### config.mk
export PLATFORM = ihp-sg13g2
export DESIGN_NAME = dot_matrix_scan_ctrl
export DESIGN_NICKNAME = d
export VERILOG_FILES = /design/src/rtl/dot_matrix_pkg.sv /design/src/rtl/dot_matrix_frame_buf.sv /design/src/rtl/dot_matrix_scan_ctrl.sv
export SDC_FILE = /design/constraint.sdc
export NUM_CORES = 1
export LEC_CHECK = 0
export BUFFER_PORTS_ARGS = -buffer_cell sg13g2_buf_2
export CELL_PAD_IN_SITES_DETAIL_PLACEMENT = 1
export CELL_PAD_IN_SITES_GLOBAL_PLACEMENT = 1
export CORE_MARGIN = 22
export CORE_UTILIZATION = 51
export CTS_BUF_LIST = sg13g2_buf_8
export DETAILED_ROUTE_END_ITERATION = 8
export GPL_TIMING_DRIVEN = 1
export HOLD_SLACK_MARGIN = 0.08
export PLACE_DENSITY = 0.79
export SLEW_MARGIN = 20
export SYNTH_ARGS = -nofsm -noshare
export SYNTH_HDL_FRONTEND = slang
export SYNTH_SLANG_ARGS = --single-unit
### constraint.sdc
create_clock -name clk -period 4.64 [get_ports clk]
set_input_delay 0.928 -clock clk [delete_from_list [all_inputs] [get_ports clk]]
set_output_delay 0.928 -clock clk [all_outputs]
set_load 0.01 [all_outputs]
### src/rtl/dot_matrix_pkg.sv
// Shared types and sizing helpers for the 8x8 dot-matrix row-scan controller.
package dot_matrix_pkg;

    typedef enum logic [1:0] {
        IDLE  = 2'd0,
        BLANK = 2'd1,
        DRIVE = 2'd2
    } scan_state_t;

    localparam int DEF_ROWS = 8;
    localparam int DEF_COLS = 8;
    localparam int BRIGHT_W = 3;

    // Index width for n entries, never below one bit.
    function automatic int row_w(input int n);
        return (n <= 2) ? 1 : $clog2(n);
    endfunction

endpackage

### src/rtl/dot_matrix_frame_buf.sv
// Double-buffered ROWSxCOLS frame store: one write port into the back bank,
// one combinational read port from the front bank, bank roles flip on swap.
module dot_matrix_frame_buf
    import dot_matrix_pkg::*;
#(
    parameter int ROWS  = DEF_ROWS,
    parameter int COLS  = DEF_COLS,
    parameter int ROW_W = row_w(ROWS)
) (
    input  logic             clk,
    input  logic             rst,
    input  logic             wr_en,
    input  logic [ROW_W-1:0] wr_row,
    input  logic [COLS-1:0]  wr_data,
    input  logic             swap,
    input  logic [ROW_W-1:0] rd_row,
    output logic [COLS-1:0]  rd_data
);

    logic             front_sel_reg;
    logic [COLS-1:0]  bank0_rd [ROWS];
    logic [COLS-1:0]  bank1_rd [ROWS];

    always_ff @(posedge clk or posedge rst) begin
        if (rst) begin
            front_sel_reg <= 1'b0;
        end else if (swap) begin
            front_sel_reg <= ~front_sel_reg;
        end
    end

    // The write targets whichever bank is back before this edge, so a write
    // coincident with a swap lands in the bank that becomes front.
    // Out-of-range row addresses match no row and are dropped.
    generate
        for (genvar gi = 0; gi < ROWS; gi++) begin : g_row
            logic [COLS-1:0] b0_reg;
            logic [COLS-1:0] b1_reg;
            logic            hit;

            assign hit = wr_en && (wr_row == ROW_W'(gi));

            always_ff @(posedge clk or posedge rst) begin
                if (rst) begin
                    b0_reg <= '0;
                    b1_reg <= '0;
                end else if (hit) begin
                    if (front_sel_reg) begin
                        b0_reg <= wr_data;
                    end else begin
                        b1_reg <= wr_data;
                    end
                end
            end

            assign bank0_rd[gi] = b0_reg;
            assign bank1_rd[gi] = b1_reg;
        end
    endgenerate

    assign rd_data = front_sel_reg ? bank1_rd[rd_row] : bank0_rd[rd_row];

endmodule

### src/rtl/dot_matrix_scan_ctrl.sv
// Row-scan sequencer for the LED dot matrix with a tear-free double-buffered frame.
// Define DOT_MATRIX_BRIGHTNESS_EN to add a brightness input that PWM-gates the columns.
module dot_matrix_scan_ctrl
    import dot_matrix_pkg::*;
#(
    parameter int ROWS           = DEF_ROWS,
    parameter int COLS           = DEF_COLS,
    parameter int DRIVE_TICKS    = 4,
    parameter bit ROW_ACTIVE_LOW = 1'b1,
    parameter bit COL_ACTIVE_LOW = 1'b0,
    parameter int ROW_W          = row_w(ROWS)
) (
    input  logic                clk,
    input  logic                rst,
    input  logic                scan_tick,
    input  logic                en,
    input  logic                wr_en,
    input  logic [ROW_W-1:0]    wr_row,
    input  logic [COLS-1:0]     wr_data,
    input  logic                swap_req,
`ifdef DOT_MATRIX_BRIGHTNESS_EN
    input  logic [BRIGHT_W-1:0] brightness,
`endif
    output logic                swap_ack,
    output logic [ROWS-1:0]     row_out,
    output logic [COLS-1:0]     col_out,
    output logic                frame_start
);

    localparam int TICK_W = row_w(DRIVE_TICKS);
    localparam logic [TICK_W-1:0] TICK_LAST = TICK_W'(DRIVE_TICKS - 1);
    localparam logic [ROW_W-1:0]  ROW_LAST  = ROW_W'(ROWS - 1);
    localparam logic [ROWS-1:0]   ROW_INACT = ROW_ACTIVE_LOW ? {ROWS{1'b1}} : {ROWS{1'b0}};
    localparam logic [COLS-1:0]   COL_INACT = COL_ACTIVE_LOW ? {COLS{1'b1}} : {COLS{1'b0}};

    scan_state_t        state_reg, state_next;
    logic [ROW_W-1:0]   row_idx_reg, row_idx_next;
    logic [TICK_W-1:0]  tick_cnt_reg, tick_cnt_next;
    logic [ROWS-1:0]    row_out_reg, row_out_next;
    logic [COLS-1:0]    col_out_reg, col_out_next;
    logic               swap_ack_reg, swap_ack_next;
    logic               frame_start_reg, frame_start_next;

    logic               swap_now;
    logic               drive_now;
    logic               col_lit;
    logic [ROWS-1:0]    row_sel;
    logic [COLS-1:0]    front_data;

    dot_matrix_frame_buf #(
        .ROWS  (ROWS),
        .COLS  (COLS),
        .ROW_W (ROW_W)
    ) u_frame_buf (
        .clk     (clk),
        .rst     (rst),
        .wr_en   (wr_en),
        .wr_row  (wr_row),
        .wr_data (wr_data),
        .swap    (swap_now),
        .rd_row  (row_idx_reg),
        .rd_data (front_data)
    );

    generate
        for (genvar gi = 0; gi < ROWS; gi++) begin : g_row_sel
            assign row_sel[gi] = (row_idx_reg == ROW_W'(gi));
        end
    endgenerate

`ifdef DOT_MATRIX_BRIGHTNESS_EN
    logic [BRIGHT_W-1:0] pwm_cnt_reg;
    logic [BRIGHT_W-1:0] pwm_cnt_next;

    assign pwm_cnt_next = pwm_cnt_reg + 1'b1;
    // Gate against the count the output register will sit alongside.
    assign col_lit      = (pwm_cnt_next <= brightness);

    always_ff @(posedge clk or posedge rst) begin
        if (rst) begin
            pwm_cnt_reg <= '0;
        end else begin
            pwm_cnt_reg <= pwm_cnt_next;
        end
    end
`else
    assign col_lit = 1'b1;
`endif

    always_comb begin
        state_next       = state_reg;
        row_idx_next     = row_idx_reg;
        tick_cnt_next    = tick_cnt_reg;
        frame_start_next = 1'b0;
        drive_now        = 1'b0;
        // The IDLE swap waits for the previous ack to clear, so the requester sees it.
        swap_now         = (state_reg == IDLE) && swap_req && !swap_ack_reg;

        if (!en) begin
            state_next    = IDLE;
            row_idx_next  = '0;
            tick_cnt_next = '0;
        end else begin
            unique case (state_reg)
                IDLE: begin
                    state_next = BLANK;
                end
                BLANK: begin
                    if (scan_tick) begin
                        state_next       = DRIVE;
                        tick_cnt_next    = '0;
                        drive_now        = 1'b1;
                        frame_start_next = (row_idx_reg == '0);
                    end
                end
                DRIVE: begin
                    drive_now = 1'b1;
                    if (scan_tick) begin
                        if (tick_cnt_reg == TICK_LAST) begin
                            state_next    = BLANK;
                            tick_cnt_next = '0;
                            drive_now     = 1'b0;
                            if (row_idx_reg == ROW_LAST) begin
                                row_idx_next = '0;
                                swap_now     = swap_req;
                            end else begin
                                row_idx_next = row_idx_reg + 1'b1;
                            end
                        end else begin
                            tick_cnt_next = tick_cnt_reg + 1'b1;
                        end
                    end
                end
                default: begin
                    state_next = IDLE;
                end
            endcase
        end

        swap_ack_next = swap_now;
        row_out_next  = ROW_INACT;
        col_out_next  = COL_INACT;
        if (drive_now) begin
            row_out_next = row_sel ^ ROW_INACT;
            col_out_next = col_lit ? (front_data ^ COL_INACT) : COL_INACT;
        end
    end

    always_ff @(posedge clk or posedge rst) begin
        if (rst) begin
            state_reg       <= IDLE;
            row_idx_reg     <= '0;
            tick_cnt_reg    <= '0;
            row_out_reg     <= ROW_INACT;
            col_out_reg     <= COL_INACT;
            swap_ack_reg    <= 1'b0;
            frame_start_reg <= 1'b0;
        end else begin
            state_reg       <= state_next;
            row_idx_reg     <= row_idx_next;
            tick_cnt_reg    <= tick_cnt_next;
            row_out_reg     <= row_out_next;
            col_out_reg     <= col_out_next;
            swap_ack_reg    <= swap_ack_next;
            frame_start_reg <= frame_start_next;
        end
    end

    assign row_out     = row_out_reg;
    assign col_out     = col_out_reg;
    assign swap_ack    = swap_ack_reg;
    assign frame_start = frame_start_reg;

endmodule

Word-level counts from Yosys, hierarchy flattened
Index checks and enable logic that the tools add are counted.

storage, ports and cells
  register bits after elaboration = 154
  input port bits = 17
  logic and storage cells = 124
  output and inout port bits = 18

operators by class
  $add $sub $neg = 2
  multiplexer cells = 37
  equal/unequal tests = 24
  order comparisons = 1
  reductions and logical operators = 33
  bitwise logic cells = 3

operators with widths
  operator                                                   count
  two-way mux 8 bit                                          7
  binary-select mux 8 bit (select 3 bit)                     2
  AND reduction 2 bit                                        16
  == test 3 bit (second input constant)                      8
  two-way mux 2 bit                                          8
  two-way mux 3 bit                                          5
  == test 3 x 2 -> 1 bit (second input constant)             4
  two-way mux 1 bit                                          12
  logical AND 1 bit                                          10
  inequality test 3 bit (second input constant)              3
  AND reduction 3 bit                                        3
  NOT 8 bit                                                  1
  == test 3 x 1 -> 1 bit (second input constant)             2
  logical NOT 3 bit                                          2
  case mux 2 bit (3 select lines)                            1
  == test 2 bit (second input constant)                      2
  greater-or-equal comparator 4 bit (second input constant)  1
  inequality test 2 x 1 -> 1 bit (second input constant)     2
  NOT 3 -> 4 bit                                             1
  case mux 2 bit (2 select lines)                            1
  adder 3 x 1 -> 3 bit (second input constant)               1
  inequality test 3 x 1 -> 1 bit (second input constant)     1
  adder 2 x 1 -> 2 bit (second input constant)               1
  == test 2 x 1 -> 1 bit (second input constant)             1
  other kinds (5)                                            5

Depth between registers and ports, before layout
Gate-level depths: netlist (run 1).

  word-level depth = 8
  depth in mapped cells = 7
  gate-level depth less buffers = 4

By module
A second synthesis (run 1) with hierarchy kept.

unflattened totals
  cells, all modules = 509
  area, all modules = 13277.7 um^2

by module, submodules not included
  module                sequential area each (um^2)  area an instance (um^2)  cells an instance  instances
  dot_matrix_frame_buf  6319.6                       11280.1                  396                1
  dot_matrix_scan_ctrl  1224.7                       1997.6                   113                1

Worst setup path after synthesis (run 1)
No wires, ideal clock.

  path kind = input -> register
  start = input port scan_tick
  end = register row_out_reg[1] (netlist: row_out[1])
  path buffers = 3
  arrival time = 1.499 ns
  path slack = 3.021 ns
  library setup time = 0.120 ns
  stages on the path = 7
  required time = 4.520 ns
  path through = buf_8 > and3_2 > nor3_2 > o21ai_1 > buf_8 > buf_16 > nor3_2

between the ends
  cells in the longest elaborated chain, start to end = 4
  elaborated cells on any way between the ends = 5
  those cells by class = mux (5)

ends and longest elaborated chain
  what                                         line                                                      text
  from (decl)                                  dot_matrix_scan_ctrl.sv:15                                input logic scan_tick,
  two-way mux 1 bit, on equally long branches  dot_matrix_scan_ctrl.sv:118, dot_matrix_scan_ctrl.sv:109
  case mux 1 bit (2 select lines) (*)          dot_matrix_scan_ctrl.sv:104                               unique case (state_reg)
  two-way mux 1 bit (*)                        dot_matrix_scan_ctrl.sv:99                                if (!en) begin
  two-way mux 8 bit (*)                        dot_matrix_scan_ctrl.sv:143                               if (drive_now) begin
  to (signal assigned)                         dot_matrix_scan_ctrl.sv:162                               row_out_reg <= row_out_next;
  to (decl)                                    dot_matrix_scan_ctrl.sv:39                                logic [ROWS-1:0] row_out_reg, row_out_next;

Mark *: on every way between the ends. The rest lies on a longest branch, timed or not.
A chain may end at the register's enable or synchronous reset.

==> results of run 1 <==
-- worst reg2reg max path, delay by kind of cell (launching register included) --
family / cells / stage delay (ps)
buffers and inverters: 3 / 810
multiplexers: 2 / 550
AND/OR/NAND/NOR: 1 / 90
flip-flops: 1 / 250
-- power by group --
group          switching, mW  total [mW]  internal [mW]
Clock                  0.404        1.18          0.775
Combinational          0.203       0.673          0.469
Sequential             0.202        2.77           2.57
-- metal layers --
metal	GRT usage	vias to the layer above	share of wire
Metal5	0	-	0
Metal4	0	0	0.00031
Metal3	0.120	4	0.46
Metal2	0.174	1973	0.54
Metal1	-	2069	-
-- kinds of logic (layout without fill, tap and decap cells) --
logic type | after synthesis | after routing
AOI/OAI and AO/OA | 11 | 11
buffers and inverters | 68 | 166
DFF | 154 | 154
muxes | 174 | 174
and+or+nand+nor | 71 | 71
xor gates and xnor gates | 4 | 4
-- worst paths after layout --
kind / endpoint / cells after the start / slack, ps / startpoint
max: u_frame_buf.g_row[6].b0_reg[4] / 7 / 2590 / rst
min: u_frame_buf.g_row[6].b1_reg[5] / 1 / 320 / u_frame_buf.g_row[6].b1_reg[5]
max reg2reg: col_out[3] / 6 / 2830 / row_idx_reg[0]
min reg2reg: u_frame_buf.g_row[6].b1_reg[5] / 1 / 320 / u_frame_buf.g_row[6].b1_reg[5]
max in group clk: u_frame_buf.g_row[3].b1_reg[4] / 4 / 2630 / wr_row[2]
min in group asynchronous: u_frame_buf.g_row[4].b1_reg[2] / 2 / 940 / rst
-- cell type report --
type,count,area share
Clock buffer,49,0.0805
Clock inverter,6,0.00227
Inverter,14,0.00543
Multi-Input combinational cell,260,0.333
Sequential cell,154,0.525
Timing Repair Buffer,97,0.0535
-- through the flow --
step	util	setup WS (ps)	total power [mW]
3_5_place_dp	0.514	2250	3.45
4_1_cts	0.561	2570	4.63
5_1_grt	0.561	2460	4.78
6_report	0.561	2590	4.62
3_3_place_gp	0.514	2340	3.40
2_1_floorplan	-	881	3.30
-- layout by cell type, fill, tap and decap left out, types with 3 or more instances in the layout --
master    Yosys  layout
nor2_1        8       8
nand3_1       4       4
nor3_2        6       6
nand2b_1      7       7
nor2_2        7       7
mux2_1      138     138
nand2b_2      3       3
o21ai_1       6       6
mux4_1       36      36
nand2_1       6       6
buf_1        17      62
buf_2         3      35
inv_1        13      19
nor3_1        6       6
dfrbpq_1    154     154
nor2b_1      11      11
nand2_2       3       3
buf_8        13      49
xnor2_1       4       4
==> flow_summary.toml, run 1 <==
[sta]
worst_pin_slew_ps = 800
hold_slack_ps = 316
slew_viol_final = 0
relSlewSlack = 0.681
drv_fanout = 1
max_freq_mhz = 487
rsz0062_at_grt = "no"
setup_tns_ps = 0
period_share = 0.443
setup_viol = 0
finClkSkew_ps = 6.11
hold_violations = 0
post-route-min-period_ps = 2050

[global_route]
grt_overflow = 0
grt_max_degree = 17
grt_pass1_wl_um = 34300
antenna_found_initial = 0
grt_pass1_vias = 4631
grtUsageTotal = 0.0722

[finish]
nNetsFinal = 593
final_area_um2 = 14400
area_growth_pct = 7.56
antennaDiodeCount = 0
final_cells = 580
multi_input_area_um2 = 4780
seqCellArea_um2 = 7540
drive_above_1_share = 0.188
fill_cells = 1399

[critical_path]
worstPathArrival_ps = 2180
crit_fanout = 8
critPathBufInv = 7
critPathMaxStageDelay_ps = 250
critPathCaptureType = "asynchronous set/reset pin"
path_delay_family = "buffers and inverters"
crit_path_frequent_cell = "buf_1"
worstSetupStartpointType = "input port"
worstPathRequired_ps = 4770
critPathKind = "in -> async"
critPathSlowestCell = "buf_1"
crit_chain = "buf_2 -> inv_1 -> buf_2 -> buf_1 -> buf_1 -> buf_1 -> buf_1"

[synthesis]
synth.top_cells.by_count = "dfrbpq_1 (154), mux2_1 (138), mux4_1 (36)"
synth_compound_area_frac = 0.00856
synth_top_area_share = 0.565
synth_area_leaders = "dfrbpq_1 (57%), mux2_1 (19%), mux4_1 (10%), buf_8 (2.3%), buf_16 (2.0%)"
synth_nets = 499
synth_seq_area_share = 0.565
yosys_warnings = 1
synth-main-ff-cell = "dfrbpq_1"
synth-simple-area-share = 0.0548
netlist_area_um2 = 13300
synth_comb_area_leader = "multiplexers"
avgSynthCellArea_um2 = 27.7
synth_seq_cells = 154
synth_top_cell_by_area = "dfrbpq_1"
yosys.area_share.xor_xnor = 0.00435
muxShareOfSynthArea = 0.290
synth_most_common_cell = "dfrbpq_1"
ys_types = 33
synth_cells = 482

[placed_design]
place_area_um2 = 13200
port_buffers = 34
gp_congestion = 0.481
placed_cells = 525
hpwl_um = 15500

[die]
tap_cells = 0
die_area_um2 = 42300
coreArea_um2 = 25600
initial_core_util = 0.521
io_pins = 35
num_rows = 42
die_h_um = 206
dieWidth_um = 206

[routing]
detail-route-antenna-nets = 0
wl_metal4_um = 7
vias_per_cell = 6.98
drtPass1Iterations = 4
wl_per_cell_um = 38.6
wirelength_metal2_um = 12100
drtIter0Drc = 162
num_vias = 4046
wl_metal3_um = 10300
wl_um = 22400
route.detailed.drc = 0

[clock_network]
clk_latency_ps = 310
cts.sinks = 154
cts_root_buf = "buf_8"
cts_tree = "done"
path_clk_slew_ps = 20
holdBufCountCts = 0
cts_resized = 0
cts.path.max_buffers = 3
htree_levels = 5
cts_setup_buffers = 0
numCtsBuffers = 49

[power]
powerDensity_nw_per_um2 = 322
irDropWorstVdd_uv = 1870
power_leakage_nw = 766

[job]
maxCapViolations = 0

[run_status]
violations = "fanout limit"
status = "finished with violations"

[min_path]
min-delay-path-class = "reg -> reg"
Note: power is estimated with default switching activity, not from simulation.
==> run 2, diff against run 1 <==
==> constraint.sdc (replaced) <==
create_clock -name clk -period 2.1 [get_ports clk]
set_input_delay 0.42 -clock clk [delete_from_list [all_inputs] [get_ports clk]]
set_output_delay 0.42 -clock clk [all_outputs]
set_load 0.01 [all_outputs]
==> run 2 against run 1 <==
The flow still finishes with violations (fanout limit). Clock power is 120% higher. Critical path depth is 3 lower. Non-clock buffer count is 12 higher. Clock-buffer cell count stayed put. Combinational power is 120% higher. Wire length is 6.1% higher. Total power is 120% higher. Sequential share of layout area is 0.38 points lower. Utilization is 0.40 points higher. Clock skew is 2.4 ps higher. Highest routed layer is now Metal5.
==> flow_summary.toml, run 2 (same netlist as run 1, synthesis figures left out) <==
[routing]
wirelength_metal2_um = 12600
wl_per_cell_um = 40.1
route.detailed.drc = 0
detail-route-antenna-nets = 0
vias_per_cell = 7.13
drtPass1Iterations = 4
wl_um = 23700
highest_layer = "Metal5"
wl_metal4_um = 303
drtIter0Drc = 209
num_vias = 4218
wl_metal3_um = 10900

[clock_network]
htree_levels = 5
cts_resized = 0
numCtsBuffers = 49
cts.sinks = 154
path_clk_slew_ps = 30
cts_tree = "done"
holdBufCountCts = 0
cts.path.max_buffers = 3
cts_setup_buffers = 0
cts_root_buf = "buf_8"
clk_latency_ps = 310

[critical_path]
r2r-start = "row_idx_reg[0]"
rr_worst_depth = 4
worstPathArrival_ps = 1650
rrSetupSlack_ps = 650
worstPathRequired_ps = 2290
critPathCaptureType = "flop"
crit_fanout = 8
r2r-end = "col_out[0]"
critPathKind = "reg -> reg"
worstSetupStartpointType = "flop"

[finish]
area_growth_pct = 8.33
layout_commonest_cell = "dfrbpq_1"
final_cell_mix = "dfrbpq_1 (154), mux2_1 (138), buf_1 (69), buf_8 (49), buf_2 (39)"
antennaDiodeCount = 0
nNetsFinal = 605
drive_above_1_share = 0.194

[die]
num_rows = 42
initial_core_util = 0.521
die_h_um = 206
dieWidth_um = 206
tap_cells = 0
coreArea_um2 = 25600
io_pins = 35
die_area_um2 = 42300

[global_route]
antenna_found_initial = 0
grtUsageTotal = 0.0768
grt_pass1_wl_um = 35700
grt_overflow = 0
grt_max_degree = 17
grt_pass1_vias = 4699

[sta]
hold_violations = 0
slew_viol_final = 0
period_share = 0.693
relSlewSlack = 0.785
worst_pin_slew_ps = 538
rsz0062_at_grt = "no"
max_freq_mhz = 687
post-route-min-period_ps = 1450
finClkSkew_ps = 8.56
drv_fanout = 1
fin_ws_ps = 645
setup_tns_ps = 0
setup_viol = 0

[placed_design]
port_buffers = 34
hpwl_um = 15800
gp_congestion = 0.482
dp_slack_ps = 577

[run_status]
status = "finished with violations"
violations = "fanout limit"

[power]
irDropWorstVdd_uv = 4790
powerDensity_nw_per_um2 = 711
power_leakage_nw = 754

[min_path]
min-delay-path-class = "in -> reg"
hold_end = "u_frame_buf.g_row[0].b0_reg[7]"
hold_start = "wr_data[7]"
min_path_cells = 2

[job]
maxCapViolations = 0
run 2: through the flow:
step	std cells	hold slack [ps]	power, mW	area, um2	util
after floorplan	482	298	7.27	13400	-
after global placement	537	308	7.53	13300	0.518
after detailed placement	537	309	7.63	13300	0.518
after CTS	592	293	10.3	14500	0.565
after global routing	592	283	10.6	14500	0.565
final	592	310	10.3	14500	0.565
run 2: report_power, final:
part	switching, mW	total [mW]	internal [mW]
logic	0.462	1.50	1.04
clock network	0.931	2.65	1.71
registers	0.455	6.13	5.67
run 2: layout make-up:
cell class                      count  area (um2)
Clock buffer                       49        1160
Clock inverter                      6        32.7
Fill cell                        1419       11100
Inverter                           14        79.8
Multi-Input combinational cell    260        4780
Sequential cell                   154        7540
Timing Repair Buffer              109         869
run 2: critical path: stages, from the launching register on:
cell      delay (ps)
dfrbpq_1         320
buf_1            380
mux4_1           340
mux4_1           210
nor2b_1           80
run 2: routing by layer:
metal | track usage | up-vias
Metal1 | - | 2093
Metal2 | 0.186 | 2084
Metal3 | 0.126 | 39
Metal4 | 0.00189 | 2
Metal5 | 0 | -
run 2: worst max path at each step:
stage,from,endpoint,slack (ps),cells after the start
after CTS,row_idx_reg[0],col_out[3],640,4
final,row_idx_reg[0],col_out[0],650,4
after floorplan,rst,col_out[0],130,1
after global placement,wr_en,u_frame_buf.g_row[4].b1_reg[2],630,6
after detailed placement,scan_tick,col_out[0],580,6
after global routing,row_idx_reg[0],col_out[3],580,4
==> run 3, diff against run 2 <==
--- a/config.mk
+++ b/config.mk
@@ -9,12 +9,12 @@
 export CELL_PAD_IN_SITES_DETAIL_PLACEMENT = 1
 export CELL_PAD_IN_SITES_GLOBAL_PLACEMENT = 1
 export CORE_MARGIN = 22
-export CORE_UTILIZATION = 51
+export CORE_UTILIZATION = 49
 export CTS_BUF_LIST = sg13g2_buf_8
 export DETAILED_ROUTE_END_ITERATION = 8
 export GPL_TIMING_DRIVEN = 1
 export HOLD_SLACK_MARGIN = 0.08
-export PLACE_DENSITY = 0.79
+export PLACE_DENSITY = 0.8
 export SLEW_MARGIN = 20
 export SYNTH_ARGS = -nofsm -noshare
 export SYNTH_HDL_FRONTEND = slang
==> constraint.sdc (replaced) <==
create_clock -name clk -period 1.3 [get_ports clk]
set_input_delay 0.26 -clock clk [delete_from_list [all_inputs] [get_ports clk]]
set_output_delay 0.26 -clock clk [all_outputs]
set_load 0.01 [all_outputs]
==> run 3 against run 2 <==
The run still ends with fanout limit unresolved. Clock power rose by 59%. Hold slack got worse by 150 ps. Clock skew rose by 8.1 ps. Maximum frequency rose by 22%. Wire length fell by 1.5%. Critical path depth did not move. Total power rose by 61%. Via count fell by 0.28%. Die area rose by 3.2%. Final cell count rose by 3.0%. Flip-flop and latch count did not move. Setup slack got worse by 540 ps. Largest cell class unchanged.
==> flow_summary.toml, run 3 (same netlist as run 1, synthesis figures left out) <==
[die]
num_rows = 43
tap_cells = 0
dieWidth_um = 209
io_pins = 35
coreArea_um2 = 26800
initial_core_util = 0.499
die_h_um = 209
die_area_um2 = 43700

[clock_network]
numCtsBuffers = 49
cts_tree = "done"
cts_setup_buffers = 0
htree_levels = 5
clk_latency_ps = 310
cts.sinks = 154
holdBufCountCts = 0
path_clk_slew_ps = 20
cts.path.max_buffers = 3
cts_root_buf = "buf_8"
cts_resized = 0

[power]
pwr-share-comb = 0.148
p_seq_frac = 0.599
p_switching_mw = 2.94
p_int_mw = 13.6
powerDensity_nw_per_um2 = 1120
power_leakage_nw = 807
swShare = 0.177
p_clk_frac = 0.254
irDropWorstVdd_uv = 8510

[run_status]
status = "finished with violations"
violations = "fanout limit"

[finish]
final_cell_mix = "dfrbpq_1 (154), mux2_1 (138), buf_8 (56), buf_1 (56), buf_2 (48)"
fill_cells = 1503
multi_input_area_um2 = 4780
antennaDiodeCount = 0
area_growth_pct = 11.4
drive_above_1_share = 0.239
layout_commonest_cell = "dfrbpq_1"
nNetsFinal = 623
seqCellArea_um2 = 7540

[critical_path]
worstSetupStartpointType = "flop"
crit_path_frequent_cell = "mux4_1"
worstPathArrival_ps = 1360
critPathSlowestCell = "dfrbpq_1"
crit_fanout = 8
crit_chain = "buf_2 -> mux4_1 -> mux4_1 -> nor2b_1"
critPathKind = "reg -> reg"
worstPathRequired_ps = 1470
critPathCaptureType = "flop"
critPathMaxStageDelay_ps = 340

[sta]
hold_violations = 0
setup_tns_ps = 0
slew_viol_final = 0
worst_pin_slew_ps = 292
hold_slack_ps = 158
finClkSkew_ps = 16.6
drv_fanout = 1
period_share = 0.918
rsz0062_at_grt = "no"
relSlewSlack = 0.884
setup_viol = 0
max_freq_mhz = 838
post-route-min-period_ps = 1190

[global_route]
antenna_found_initial = 0
grt_pass1_wl_um = 36100
grt_max_degree = 17
grtUsageTotal = 0.0723
grt_overflow = 0
grt_pass1_vias = 4689

[min_path]
min-delay-path-class = "in -> reg"

[routing]
num_vias = 4206
route.detailed.drc = 0
drtPass1Iterations = 4
detail-route-antenna-nets = 0
drtIter0Drc = 126
wl_um = 23400
wl_per_cell_um = 38.4
vias_per_cell = 6.90

[placed_design]
hpwl_um = 16500
gp_congestion = 0.503
port_buffers = 34

[job]
maxCapViolations = 0
==> run 3: through the flow <==
stage / util / area, um2 / instances / total power, mW / setup slack, ps
2_1_floorplan: - / 13400 / 482 / 11.7 / 160
3_3_place_gp: 0.511 / 13700 / 554 / 12.2 / 83.8
3_5_place_dp: 0.511 / 13700 / 555 / 12.4 / 40.9
4_1_cts: 0.555 / 14900 / 610 / 16.6 / 87.9
5_1_grt: 0.555 / 14900 / 610 / 17.1 / 39.8
6_report: 0.555 / 14900 / 610 / 16.6 / 107
==> run 3: metal layers <==
layer	up-vias	global-route usage	wire [um]
Metal5	-	0	0
Metal4	0	0.000299	202
Metal3	27	0.116	10400
Metal2	2034	0.180	12800
Metal1	2145	-	-
==> run 3: cell type report <==
| class | count | area share |
|---|---|---|
| clock buffers | 49 | 0.0777 |
| clock inverters | 6 | 0.00220 |
| inverters | 14 | 0.00561 |
| multi-input cells | 260 | 0.321 |
| flip-flops and latches | 154 | 0.508 |
| repair buffers | 127 | 0.0854 |
==> run 3: power by group through the flow <==
stage	Clock [mW]	Sequential (mW)	Combinational [mW]
CTS	4.23	9.92	2.46
global route	4.45	10.1	2.63
finish	4.21	9.92	2.45
global placement	0	9.89	2.33
detailed placement	0	9.94	2.42
floorplan	0	9.63	2.10
==> run 3: worst paths after layout <==
kind                                     start                              to  slack (ps)  cells past startpoint
worst min register to register  row_idx_reg[2]                      row_out[5]         310                      2
worst min-delay path                        en                     frame_start         160                      2
worst max-delay path            row_idx_reg[0]                      col_out[5]         110                      4
worst max register to register  row_idx_reg[0]                      col_out[5]         110                      4
min in group asynchronous                  rst  u_frame_buf.g_row[0].b0_reg[5]         300                      3
max in group asynchronous                  rst  u_frame_buf.g_row[4].b1_reg[6]         490                      5
==> run 3: critical path, delay by kind of cell (launching register included) <==
kind,cells,cell delay (ps)
simple gates,1,80
flops,1,340
mux,2,450
buf+inv,1,220
